[config.mk]
export PLATFORM = asap7
export DESIGN_NAME = mem_arbiter
export DESIGN_NICKNAME = d
export VERILOG_FILES = /design/src/rtl/lc3b_types.sv /design/src/rtl/arb_watchdog.sv /design/src/rtl/mem_arbiter.sv
export SDC_FILE = /design/constraint.sdc
export NUM_CORES = 1
export LEC_CHECK = 0
export BUFFER_PORTS_ARGS = -buffer_cell BUFx3_ASAP7_75t_R
export CAP_MARGIN = 20
export CORE_AREA = 1 1 28.6 28.8
export CORNER = TC
export CTS_CLUSTER_DIAMETER = 15
export DETAILED_ROUTE_END_ITERATION = 10
export DIE_AREA = 0 0 29.6 29.8
export MAX_ROUTING_LAYER = M5
export SYNTH_ARGS = -nofsm -noshare
export SYNTH_HDL_FRONTEND = slang
export SYNTH_SLANG_ARGS = --single-unit
[constraint.sdc]
# times in ps, capacitances in fF
create_clock -name clk -period 325 [get_ports clk]
set_input_delay 48.75 -clock clk [delete_from_list [all_inputs] [get_ports clk]]
set_output_delay 48.75 -clock clk [all_outputs]
set_load 1 [all_outputs]
[src/rtl/lc3b_types.sv]
// Shared types and default widths for the memory arbiter slice.
package lc3b_types;

  localparam int unsigned ADDR_W_DEF  = 12;
  localparam int unsigned DATA_W_DEF  = 128;
  localparam int unsigned SEL_W_DEF   = 16;
  localparam int unsigned TIMEOUT_DEF = 255;

  typedef enum logic [1:0] {
    StIdle,
    StGrantI,
    StGrantD
  } arb_state_e;

  typedef enum logic {
    LastFetch,
    LastData
  } last_grant_e;

endpackage

[src/rtl/arb_watchdog.sv]
// Grant wait counter: expired is high in the cycle the wait count reaches TIMEOUT.
module arb_watchdog
  import lc3b_types::*;
#(
  parameter int unsigned TIMEOUT = TIMEOUT_DEF
) (
  input  logic clk,
  input  logic rst,
  input  logic clear,
  input  logic enable,
  output logic expired
);

  localparam int unsigned CntW = $clog2(TIMEOUT + 1);

  logic [CntW-1:0] count_q, count_d;

  always_comb begin
    count_d = count_q;
    if (clear) begin
      count_d = '0;
    end else if (enable && (count_q != CntW'(TIMEOUT))) begin
      count_d = count_q + 1'b1;
    end
  end

  always_ff @(posedge clk or posedge rst) begin
    if (rst) begin
      count_q <= '0;
    end else begin
      count_q <= count_d;
    end
  end

  // count_q holds the wait cycles already spent, so this cycle is the TIMEOUT-th one.
  assign expired = enable & ~clear & (count_q == CntW'(TIMEOUT - 1));

endmodule

[src/rtl/mem_arbiter.sv]
// Round-robin arbiter sharing one downstream memory port between fetch and data masters.
module mem_arbiter
  import lc3b_types::*;
#(
  parameter int unsigned ADDR_W  = ADDR_W_DEF,
  parameter int unsigned DATA_W  = DATA_W_DEF,
  parameter int unsigned SEL_W   = SEL_W_DEF,
  parameter int unsigned TIMEOUT = TIMEOUT_DEF
) (
  input  logic              clk,
  input  logic              rst,
  input  logic              i_cyc,
  input  logic              i_stb,
  input  logic              i_we,
  input  logic [ADDR_W-1:0] i_adr,
  input  logic [DATA_W-1:0] i_dat_m,
  input  logic [SEL_W-1:0]  i_sel,
  output logic              i_ack,
  output logic              i_err,
  output logic [DATA_W-1:0] i_dat_s,
  input  logic              d_cyc,
  input  logic              d_stb,
  input  logic              d_we,
  input  logic [ADDR_W-1:0] d_adr,
  input  logic [DATA_W-1:0] d_dat_m,
  input  logic [SEL_W-1:0]  d_sel,
  output logic              d_ack,
  output logic              d_err,
  output logic [DATA_W-1:0] d_dat_s,
  output logic              m_cyc,
  output logic              m_stb,
  output logic              m_we,
  output logic [ADDR_W-1:0] m_adr,
  output logic [DATA_W-1:0] m_dat_m,
  output logic [SEL_W-1:0]  m_sel,
  input  logic              m_ack,
  input  logic [DATA_W-1:0] m_dat_s
);

  arb_state_e  state_q, state_d;
  last_grant_e last_q, last_d;
  logic        i_req, d_req, expired;

  assign i_req   = i_cyc & i_stb;
  assign d_req   = d_cyc & d_stb;
  assign i_dat_s = m_dat_s;
  assign d_dat_s = m_dat_s;

  arb_watchdog #(
    .TIMEOUT(TIMEOUT)
  ) u_watchdog (
    .clk    (clk),
    .rst    (rst),
    .clear  (state_q == StIdle),
    .enable ((state_q != StIdle) & ~m_ack),
    .expired(expired)
  );

  always_comb begin
    state_d = state_q;
    last_d  = last_q;
    m_cyc   = 1'b0;
    m_stb   = 1'b0;
    m_we    = 1'b0;
    m_adr   = '0;
    m_dat_m = '0;
    m_sel   = '0;
    i_ack   = 1'b0;
    i_err   = 1'b0;
    d_ack   = 1'b0;
    d_err   = 1'b0;
    unique case (state_q)
      StIdle: begin
        if (i_req && d_req) begin
          state_d = (last_q == LastFetch) ? StGrantD : StGrantI;
        end else if (i_req) begin
          state_d = StGrantI;
        end else if (d_req) begin
          state_d = StGrantD;
        end
      end
      StGrantI: begin
        m_cyc   = i_cyc;
        m_stb   = i_stb;
        m_we    = i_we;
        m_adr   = i_adr;
        m_dat_m = i_dat_m;
        m_sel   = i_sel;
        i_ack   = m_ack;
        i_err   = expired;
        // Ack, abort and timeout all end the grant; round-robin credit is spent either way.
        if (m_ack || !i_req || expired) begin
          state_d = StIdle;
          last_d  = LastFetch;
        end
      end
      StGrantD: begin
        m_cyc   = d_cyc;
        m_stb   = d_stb;
        m_we    = d_we;
        m_adr   = d_adr;
        m_dat_m = d_dat_m;
        m_sel   = d_sel;
        d_ack   = m_ack;
        d_err   = expired;
        if (m_ack || !d_req || expired) begin
          state_d = StIdle;
          last_d  = LastData;
        end
      end
      default: state_d = StIdle;
    endcase
  end

  always_ff @(posedge clk or posedge rst) begin
    if (rst) begin
      state_q <= StIdle;
      last_q  <= LastFetch;
    end else begin
      state_q <= state_d;
      last_q  <= last_d;
    end
  end

endmodule

; Word level (Yosys, flattened, before mapping)
; Index checks and enable logic that the tools add are counted.
[word_totals]
ff_bits = 11
latch_bits = 0
ramBits = 0
rom_bits = 0
wordCells = 54
mem_count = 0
[classes]
addsub = 1
multipliers = 0
n_div = 0
n_lt_le_gt_ge = 0
n_eq_ne = 7
shifts = 0
n_mux = 22
bitwise = 7
reduce_logical = 14
[ops]
columns = operator, n
row1 = $pmux W128 S2, 1
row2 = $pmux W16 S2, 1
row3 = $pmux W12 S2, 1
row4 = $mux W8, 2
row5 = $mux W2, 6
row6 = $add A8 B1 Y8 const B, 1
row7 = $eq A8 B8 Y1 const B, 1
row8 = $ne A8 B8 Y1 const B, 1
row9 = $pmux W1 S2, 4
row10 = $mux W1, 6
row11 = $pmux W2 S3, 1
row12 = $reduce_and A3 Y1, 2
row13 = $reduce_bool A2 Y1, 3
row14 = $and A1 B1 Y1, 5
row15 = $logic_or A1 B1 Y1, 4
row16 = $ne A2 B2 Y1 const B, 2
row17 = $ne A4 B4 Y1 const B, 1
row18 = $eq A2 B1 Y1 const B, 1
row19 = $eq A2 B2 Y1 const B, 1
row20 = $logic_and A1 B1 Y1, 2
row21 = $logic_not A1 Y1, 2
row22 = $logic_not A2 Y1, 1
row23 = $not A1 Y1, 2

; Logic depth before layout (Yosys ltp)
; Gate-level depths: netlist of the first run.
[depth]
word_depth = 7
mapped_depth = 6
depth_no_buf = 4

; Cells and area by module
; A second synthesis of the first run with hierarchy kept.
[hier_totals]
cells_unflattened = 522
area_unflattened_um2 = 55.594
[by_module_without_submodules]
columns = module, instances, cells_each, area_per_inst_um2, seq_area_each_um2
row1 = mem_arbiter, 1, 478, 49.368, 1.137
row2 = arb_watchdog, 1, 44, 6.226, 3.033

; Worst setup path before layout of the first run
; Ideal clock, no wire load.
[synth_path]
kind = register to output
from = register state_q[1]
to = output m_adr[0]
arrival_ps = 224.0
required_time_ps = 276.2
path_slack_ps = 52.2
stages_incl_launch_ff = 6
n_path_buf = 2
cell_sequence = DFFASRHQNx1 INVx1 AND2x2 BUFx2 BUFx2 AO22x1
[synth_via]
elab_chain_cells = 2
word_cells_on_any_way = 3
classes_between = eq/ne: 2 / mux: 1
[synth_lines]
columns = item, line_no
row1 = "start, declared", mem_arbiter.sv:40  ; arb_state_e state_q, state_d;
row2 = "start signal, assigned", mem_arbiter.sv:117  ; state_q <= StIdle;
row3 = "start signal, assigned", mem_arbiter.sv:120  ; state_q <= state_d;
row4 = $eq A2 B2 Y1 or $eq A2 B1 Y1 (tied branches), mem_arbiter.sv:72  ; unique case (state_q)
row5 = $pmux W12 S2 (*), mem_arbiter.sv:72
row6 = "end, declared", mem_arbiter.sv:33  ; output logic [ADDR_W-1:0] m_adr,
; Mark *: on every way between the ends. The rest lies on a longest branch, timed or not.

; Worst setup path in the final report of the first run
[layout_path]
from = register state_q[0]
to = output m_dat_m[32]
[layout_via]
elab_chain_cells = 2
word_cells_on_any_way = 3
classes_between = eq/ne: 2 / mux: 1
[layout_lines]
columns = item, line_no
row1 = $eq A2 B2 Y1 or $eq A2 B1 Y1 (tied branches), mem_arbiter.sv:72
row2 = $pmux W128 S2 (*), mem_arbiter.sv:72
row3 = "end, declared", mem_arbiter.sv:34  ; output logic [DATA_W-1:0] m_dat_m,
; Marks and branches as above.

==> flow_summary.json, run 1 <==
{
  "core.rowCount": 102,
  "crit_buf_inv": 4,
  "gp_congestion": 0.685,
  "postRouteWirelength_mm": 5.56,
  "rsz0062_at_grt": "true",
  "netlist_area_um2": 52.1,
  "endpoint_kind": "output pin",
  "root_buffer": "BUFx8",
  "fp.dieArea_um2": 882,
  "grt_usage_pct": 8.71,
  "crit_chain": "INVx1 -> AND2x4 -> BUFx12f -> BUFx6f -> AO22x1 -> BUFx3",
  "port_buffers": 483,
  "tritoncts": "built",
  "drc": 0,
  "worstPathMaxFanout": 25,
  "hold_buffers": 0,
  "report.final.setup_viol": 21,
  "worst_pin_slew_ps": 95.7,
  "power.total_mw": 0.458,
  "ios": 868,
  "required_ps": 276,
  "synth_seq_area_share_pct": 8.01,
  "violations": "setup timing",
  "synth_cells": 522,
  "cts.sink_count": 11,
  "drv_slew": 0,
  "status": "finished with violations",
  "die_h_um": 29.8,
  "multiInputGateArea_um2": 27.6,
  "final_common_cell": "BUFx3",
  "clk_latency_ps": 43,
  "wire_per_inst_um": 5.43,
  "clk_pin_slew_ps": 11,
  "layout.nets": 1217,
  "timing.final.crit_share_pct": 101,
  "ir_worst_vdd_mv": 1.40,
  "placedCellCount": 996,
  "first_global_vias": 6299,
  "overflow": 0,
  "avgSynthCellArea_um2": 0.0997,
  "fin_skew_ps": 1.02,
  "fmax_mhz": 3040,
  "cts_made_buffers": 3,
  "final_cell_count_no_fill": 1023,
  "postRouteAntennaNets": 0,
  "vias": 6779,
  "ys_types": 28,
  "layout_common_cells": "BUFx3, AO22x2, AO22x1, BUFx6f, BUFx12f",
  "powerDensity_nw_per_um2": 5030,
  "worst_slack_ps": -4.12,
  "r2r_cells": 4,
  "hold_ws_ps": 26.6,
  "drt_first_iter_violations": 100,
  "grt_first_pass_wirelength_mm": 6.36,
  "path_delay_family": "buffers and inverters",
  "period_minus_slack_ps": 329,
  "grtUsagem2_pct": 8.58,
  "crit_cells": 6,
  "die_w_um": 29.6,
  "start_util_pct": 6.86,
  "preCtsSetupSlack_ps": 5.81,
  "cp.arrival_ps": 280,
  "rr_startpoint": "u_watchdog.count_q[0]",
  "area_growth_pct": 74.6,
  "synth_warnings": 1,
  "synth-seq-cells": 11,
  "finalSetupTns_ps": -18.8,
  "max_stage_delay_ps": 70,
  "regArea_um2": 4.17,
  "design.core.area_um2": 758,
  "setup.worst_path.class": "reg -> out",
  "crit_slowest_cell": "DFFASRHQNx1",
  "max_slew_margin_pct": 70.1,
  "clk_path_buf_depth": 2,
  "p_leak_nw": 101,
  "h-tree-depth": 1,
  "grt_max_degree": 66,
  "hold_path_class": "in -> async",
  "m3_usage_pct": 9.31,
  "drive_gt1_share_pct": 81.5,
  "drt_pre_antenna_iters": 4,
  "grt_util_m4_pct": 9.44,
  "n_antenna_cell": 0,
  "hold_viol": 0,
  "drv_cap": 0,
  "r2r_end": "u_watchdog.count_q[6]",
  "dp_hpwl_mm": 4.86,
  "critPathLaunchType": "flop",
  "vias_per_cell": 6.63,
  "regToRegSetupSlack_ps": 69,
  "num-fill-cells": 2901,
  "grt_most_used_layer": "M4"
}
[flip-flops by register name, indices dropped and copies added, names as in the netlist]
signal	flops
last_q	1
u_watchdog.count_q	8
state_q	2
[report_power, final]
group / switching [mW] / internal, mW / leakage [nW]
Combinational: 0.141 / 0.235 / 98.9
Clock: 0.0144 / 0.0342 / 0.784
Sequential: 0.00412 / 0.0287 / 1.62
[layer usage]
layer / wire (um) / part of all wire (%)
M3: 1760 / 32
M5: 1010 / 18
M6: 0 / 0
M7: 0 / 0
M4: 1440 / 26
M2: 1350 / 24
[kinds of logic (layout without fill, tap and decap cells)]
group / after synthesis / after routing / synth area share [%]
buffers and inverters: 302 / 537 / 41.8
AO/OA/AOI/OAI: 172 / 172 / 43.2
AND/OR/NAND/NOR: 35 / 35 / 6.61
XOR/XNOR: 1 / 1 / 0.308
other: 1 / 11 / 0.0840
flip-flops: 11 / 11 / 8.01
[cell type report]
class / count / share of cell area, %
clock buffers: 4 / 0.658
multi-input cells: 208 / 30.4
tie cells: 11 / 0.529
repair buffers: 523 / 55.2
well taps: 256 / 8.21
inverters: 10 / 0.481
flip-flops and latches: 11 / 4.59
[per-stage QoR]
stage          cell area (um2)  util, %
2_1_floorplan             52.5        -
3_5_place_dp              82.9     10.9
6_report                  90.9     12.0
3_3_place_gp              82.9     10.9
4_1_cts                   85.0     11.2
5_1_grt                   90.9     12.0
[cell usage after synthesis (all sizes together)]
cell | n | area, um2
BUF | 292 | 21.3
AO22 | 159 | 20.9
DFFASRHQN | 11 | 4.17
INV | 10 | 0.437
AND3 | 8 | 0.700
NAND2 | 6 | 0.525
AND2 | 5 | 0.437
OA211 | 4 | 0.467
OR3 | 4 | 0.350
OAI21 | 3 | 0.350
AO21 | 2 | 0.175
NOR2 | 2 | 0.175
OR2 | 2 | 0.262
OR4 | 2 | 0.219
OR5 | 2 | 0.233
AND4 | 1 | 0.102
AND5 | 1 | 0.117
AO211 | 1 | 0.233
AO32 | 1 | 0.117
AOI211 | 1 | 0.175
AOI21 | 1 | 0.117
NAND3 | 1 | 0.160
NOR3 | 1 | 0.160
TIEHI | 1 | 0.0437
XNOR2 | 1 | 0.160
[worst max path at each step]
| stage | startpoint | to |
|---|---|---|
| floorplan | state_q[1] | m_adr[0] |
| global placement | state_q[1] | m_dat_m[38] |
| detailed placement | state_q[1] | m_dat_m[38] |
| CTS | state_q[1] | m_dat_m[38] |
| global route | state_q[0] | m_dat_m[115] |
| finish | state_q[0] | m_dat_m[32] |
[worst register-to-register path: stages, from the launching register on]
cell and delay (ps):
DFFASRHQNx1 72, OR2x6 39, OR5x1 63, OR3x1 41, OA211x2 35
[what timing repair did]
item	in CTS	in global routing
gates resized for setup	36	123
gates cloned	2	13
setup endpoints to repair	131	134
endpoints found under the hold margin	0	0
pin swaps	14	12
setup buffers	1	7
Power figures use the tool's default switching activity.
==> run 2: changes to the inputs <==
Settings changed: RECOVER_POWER from default to 50.
==> run 2 against run 1 <==
Compared with the run above:
- the flow still finishes with violations (setup timing)
- sequential cell count did not move
- clock-buffer cell count did not move
- clock power barely moved
- largest cell class unchanged
- critical path type unchanged
- combinational power barely moved
- global-route usage did not move
- fmax did not move
- register-to-register slack barely moved
- first-iteration DRC count did not move
- highest routed layer unchanged
- sequential share of layout area barely moved
- clock skew did not move
- largest power group unchanged
- core utilization barely moved
==> flow_summary.json, run 2 (synthesized netlist as in run 1, its figures left out) <==
{
  "timing.final.crit_share_pct": 101,
  "cp.arrival_ps": 280,
  "fin_util_pct": 12.0,
  "layout_common_cells": "BUFx3, AO22x2, AO22x1, BUFx6f, BUFx12f",
  "max_stage_delay_ps": 70,
  "power.total_mw": 0.457,
  "crit_buf_inv": 4,
  "placedCellCount": 996,
  "postRouteWirelength_mm": 5.56,
  "endpoint_kind": "output pin",
  "period_minus_slack_ps": 329,
  "crit_chain": "INVx1 -> AND2x4 -> BUFx12f -> BUFx6f -> AO22x1 -> BUFx3",
  "fin_skew_ps": 1.02,
  "rsz0062_at_grt": "true",
  "drt_pre_antenna_iters": 4,
  "worstPathMaxFanout": 25,
  "clk_pin_slew_ps": 11,
  "report.final.setup_viol": 21,
  "hold_ws_ps": 28.8,
  "first_global_vias": 6299,
  "port_buffers": 483,
  "postRouteAntennaNets": 0,
  "worst_slack_ps": -4.12,
  "drt_first_iter_violations": 100,
  "n_antenna_cell": 0,
  "p_leak_nw": 101,
  "status": "finished with violations",
  "cts_made_buffers": 3,
  "design.core.area_um2": 758,
  "crit_slowest_cell": "DFFASRHQNx1",
  "die_w_um": 29.6,
  "grt_first_pass_wirelength_mm": 6.36,
  "core.rowCount": 102,
  "vias": 6779,
  "ir_worst_vdd_mv": 1.40,
  "hold_viol": 0,
  "final_common_cell": "BUFx3",
  "drc": 0,
  "h-tree-depth": 1,
  "grt_max_degree": 66,
  "wire_per_inst_um": 5.43,
  "root_buffer": "BUFx8",
  "die_h_um": 29.8,
  "r2r_cells": 4,
  "max_slew_margin_pct": 70.1,
  "largest_register_ff_count": 8,
  "powerDensity_nw_per_um2": 5030,
  "crit_cells": 6,
  "dp_hpwl_mm": 4.86,
  "largest_register": "u_watchdog.count_q",
  "regToRegSetupSlack_ps": 69,
  "layout.nets": 1217,
  "cts.sink_count": 11,
  "preCtsSetupSlack_ps": 5.81,
  "clk_path_buf_depth": 2,
  "path_delay_family": "buffers and inverters",
  "drv_cap": 0,
  "rr_startpoint": "u_watchdog.count_q[0]",
  "r2r_end": "u_watchdog.count_q[6]",
  "gp_congestion": 0.685,
  "fmax_mhz": 3040,
  "area_growth_pct": 74.5,
  "final_cell_count_no_fill": 1023,
  "hold_path_class": "in -> async",
  "fp.dieArea_um2": 882,
  "worst_pin_slew_ps": 95.7,
  "overflow": 0,
  "start_util_pct": 6.86,
  "setup.worst_path.class": "reg -> out",
  "clk_latency_ps": 43,
  "critPathLaunchType": "flop",
  "drv_slew": 0,
  "required_ps": 276,
  "vias_per_cell": 6.63,
  "reg_top3": "u_watchdog.count_q: 8 flops, state_q: 2 flops, last_q: 1 flops",
  "violations": "setup timing",
  "ios": 868,
  "drive_gt1_share_pct": 81.5,
  "grt_usage_pct": 8.71,
  "tritoncts": "built"
}
==> run 2: changes by cell type in the layout (fill, tap and decap cells not counted) <==
cell | before | now
BUFx2 | 1 | 2
BUFx3 | 474 | 473
==> run 2: layout make-up <==
| cell class | instances | area [um2] |
|---|---|---|
| sequential | 11 | 4.17 |
| fill | 2902 | 668 |
| clock buffer | 4 | 0.598 |
| timing repair buffer | 523 | 50.1 |
| tap | 256 | 7.46 |
| multi-input combinational | 208 | 27.6 |
| inverter | 10 | 0.437 |
| tie | 11 | 0.481 |
==> run 2: how the worst max path moves through the flow <==
stage	from	endpoint	slack, ps
2_1_floorplan	state_q[1]	m_adr[0]	52
3_3_place_gp	state_q[1]	m_dat_m[38]	4
3_5_place_dp	state_q[1]	m_dat_m[38]	6
4_1_cts	state_q[1]	m_dat_m[38]	-8
5_1_grt	state_q[0]	m_dat_m[115]	-20
6_report	state_q[0]	m_dat_m[32]	-4
==> run 2: worst reg2reg max path: stages (launching register included) <==
cell and delay (ps):
DFFASRHQNx1 72, OR2x6 39, OR5x1 63, OR3x1 41, OA211x2 35
==> run 2: report_power, final <==
part	switching [mW]	total (mW)	internal (mW)
registers	0.00412	0.0328	0.0287
clock network	0.0144	0.0486	0.0342
logic	0.141	0.376	0.235
total	0.160	0.457	0.298
==> run 2: timing repair <==
action / 4_1_cts / 5_1_grt
setup endpoints to repair: 131 / 134
pin swaps: 14 / 12
cloned: 2 / 13
setup buffers: 1 / 7
resized for setup: 36 / 123
hold buffers: 0 / 0
==> run 2: through the flow <==
stage	area [um2]	setup TNS (ps)
floorplan	52.5	0
global placement	82.9	0
detailed placement	82.9	0
CTS	85.0	-102
global route	90.9	-1370
finish	90.9	-18.8
==> run 2: metal layers <==
metal | GRT usage, % | wire, um | share of wire (%) | vias up
M1 | - | - | - | 2109
M2 | 8.58 | 1350 | 24 | 3056
M3 | 9.31 | 1760 | 32 | 889
M4 | 9.44 | 1440 | 26 | 725
M5 | 7.28 | 1010 | 18 | 0
M6 | - | 0 | 0 | 0
M7 | - | 0 | 0 | -
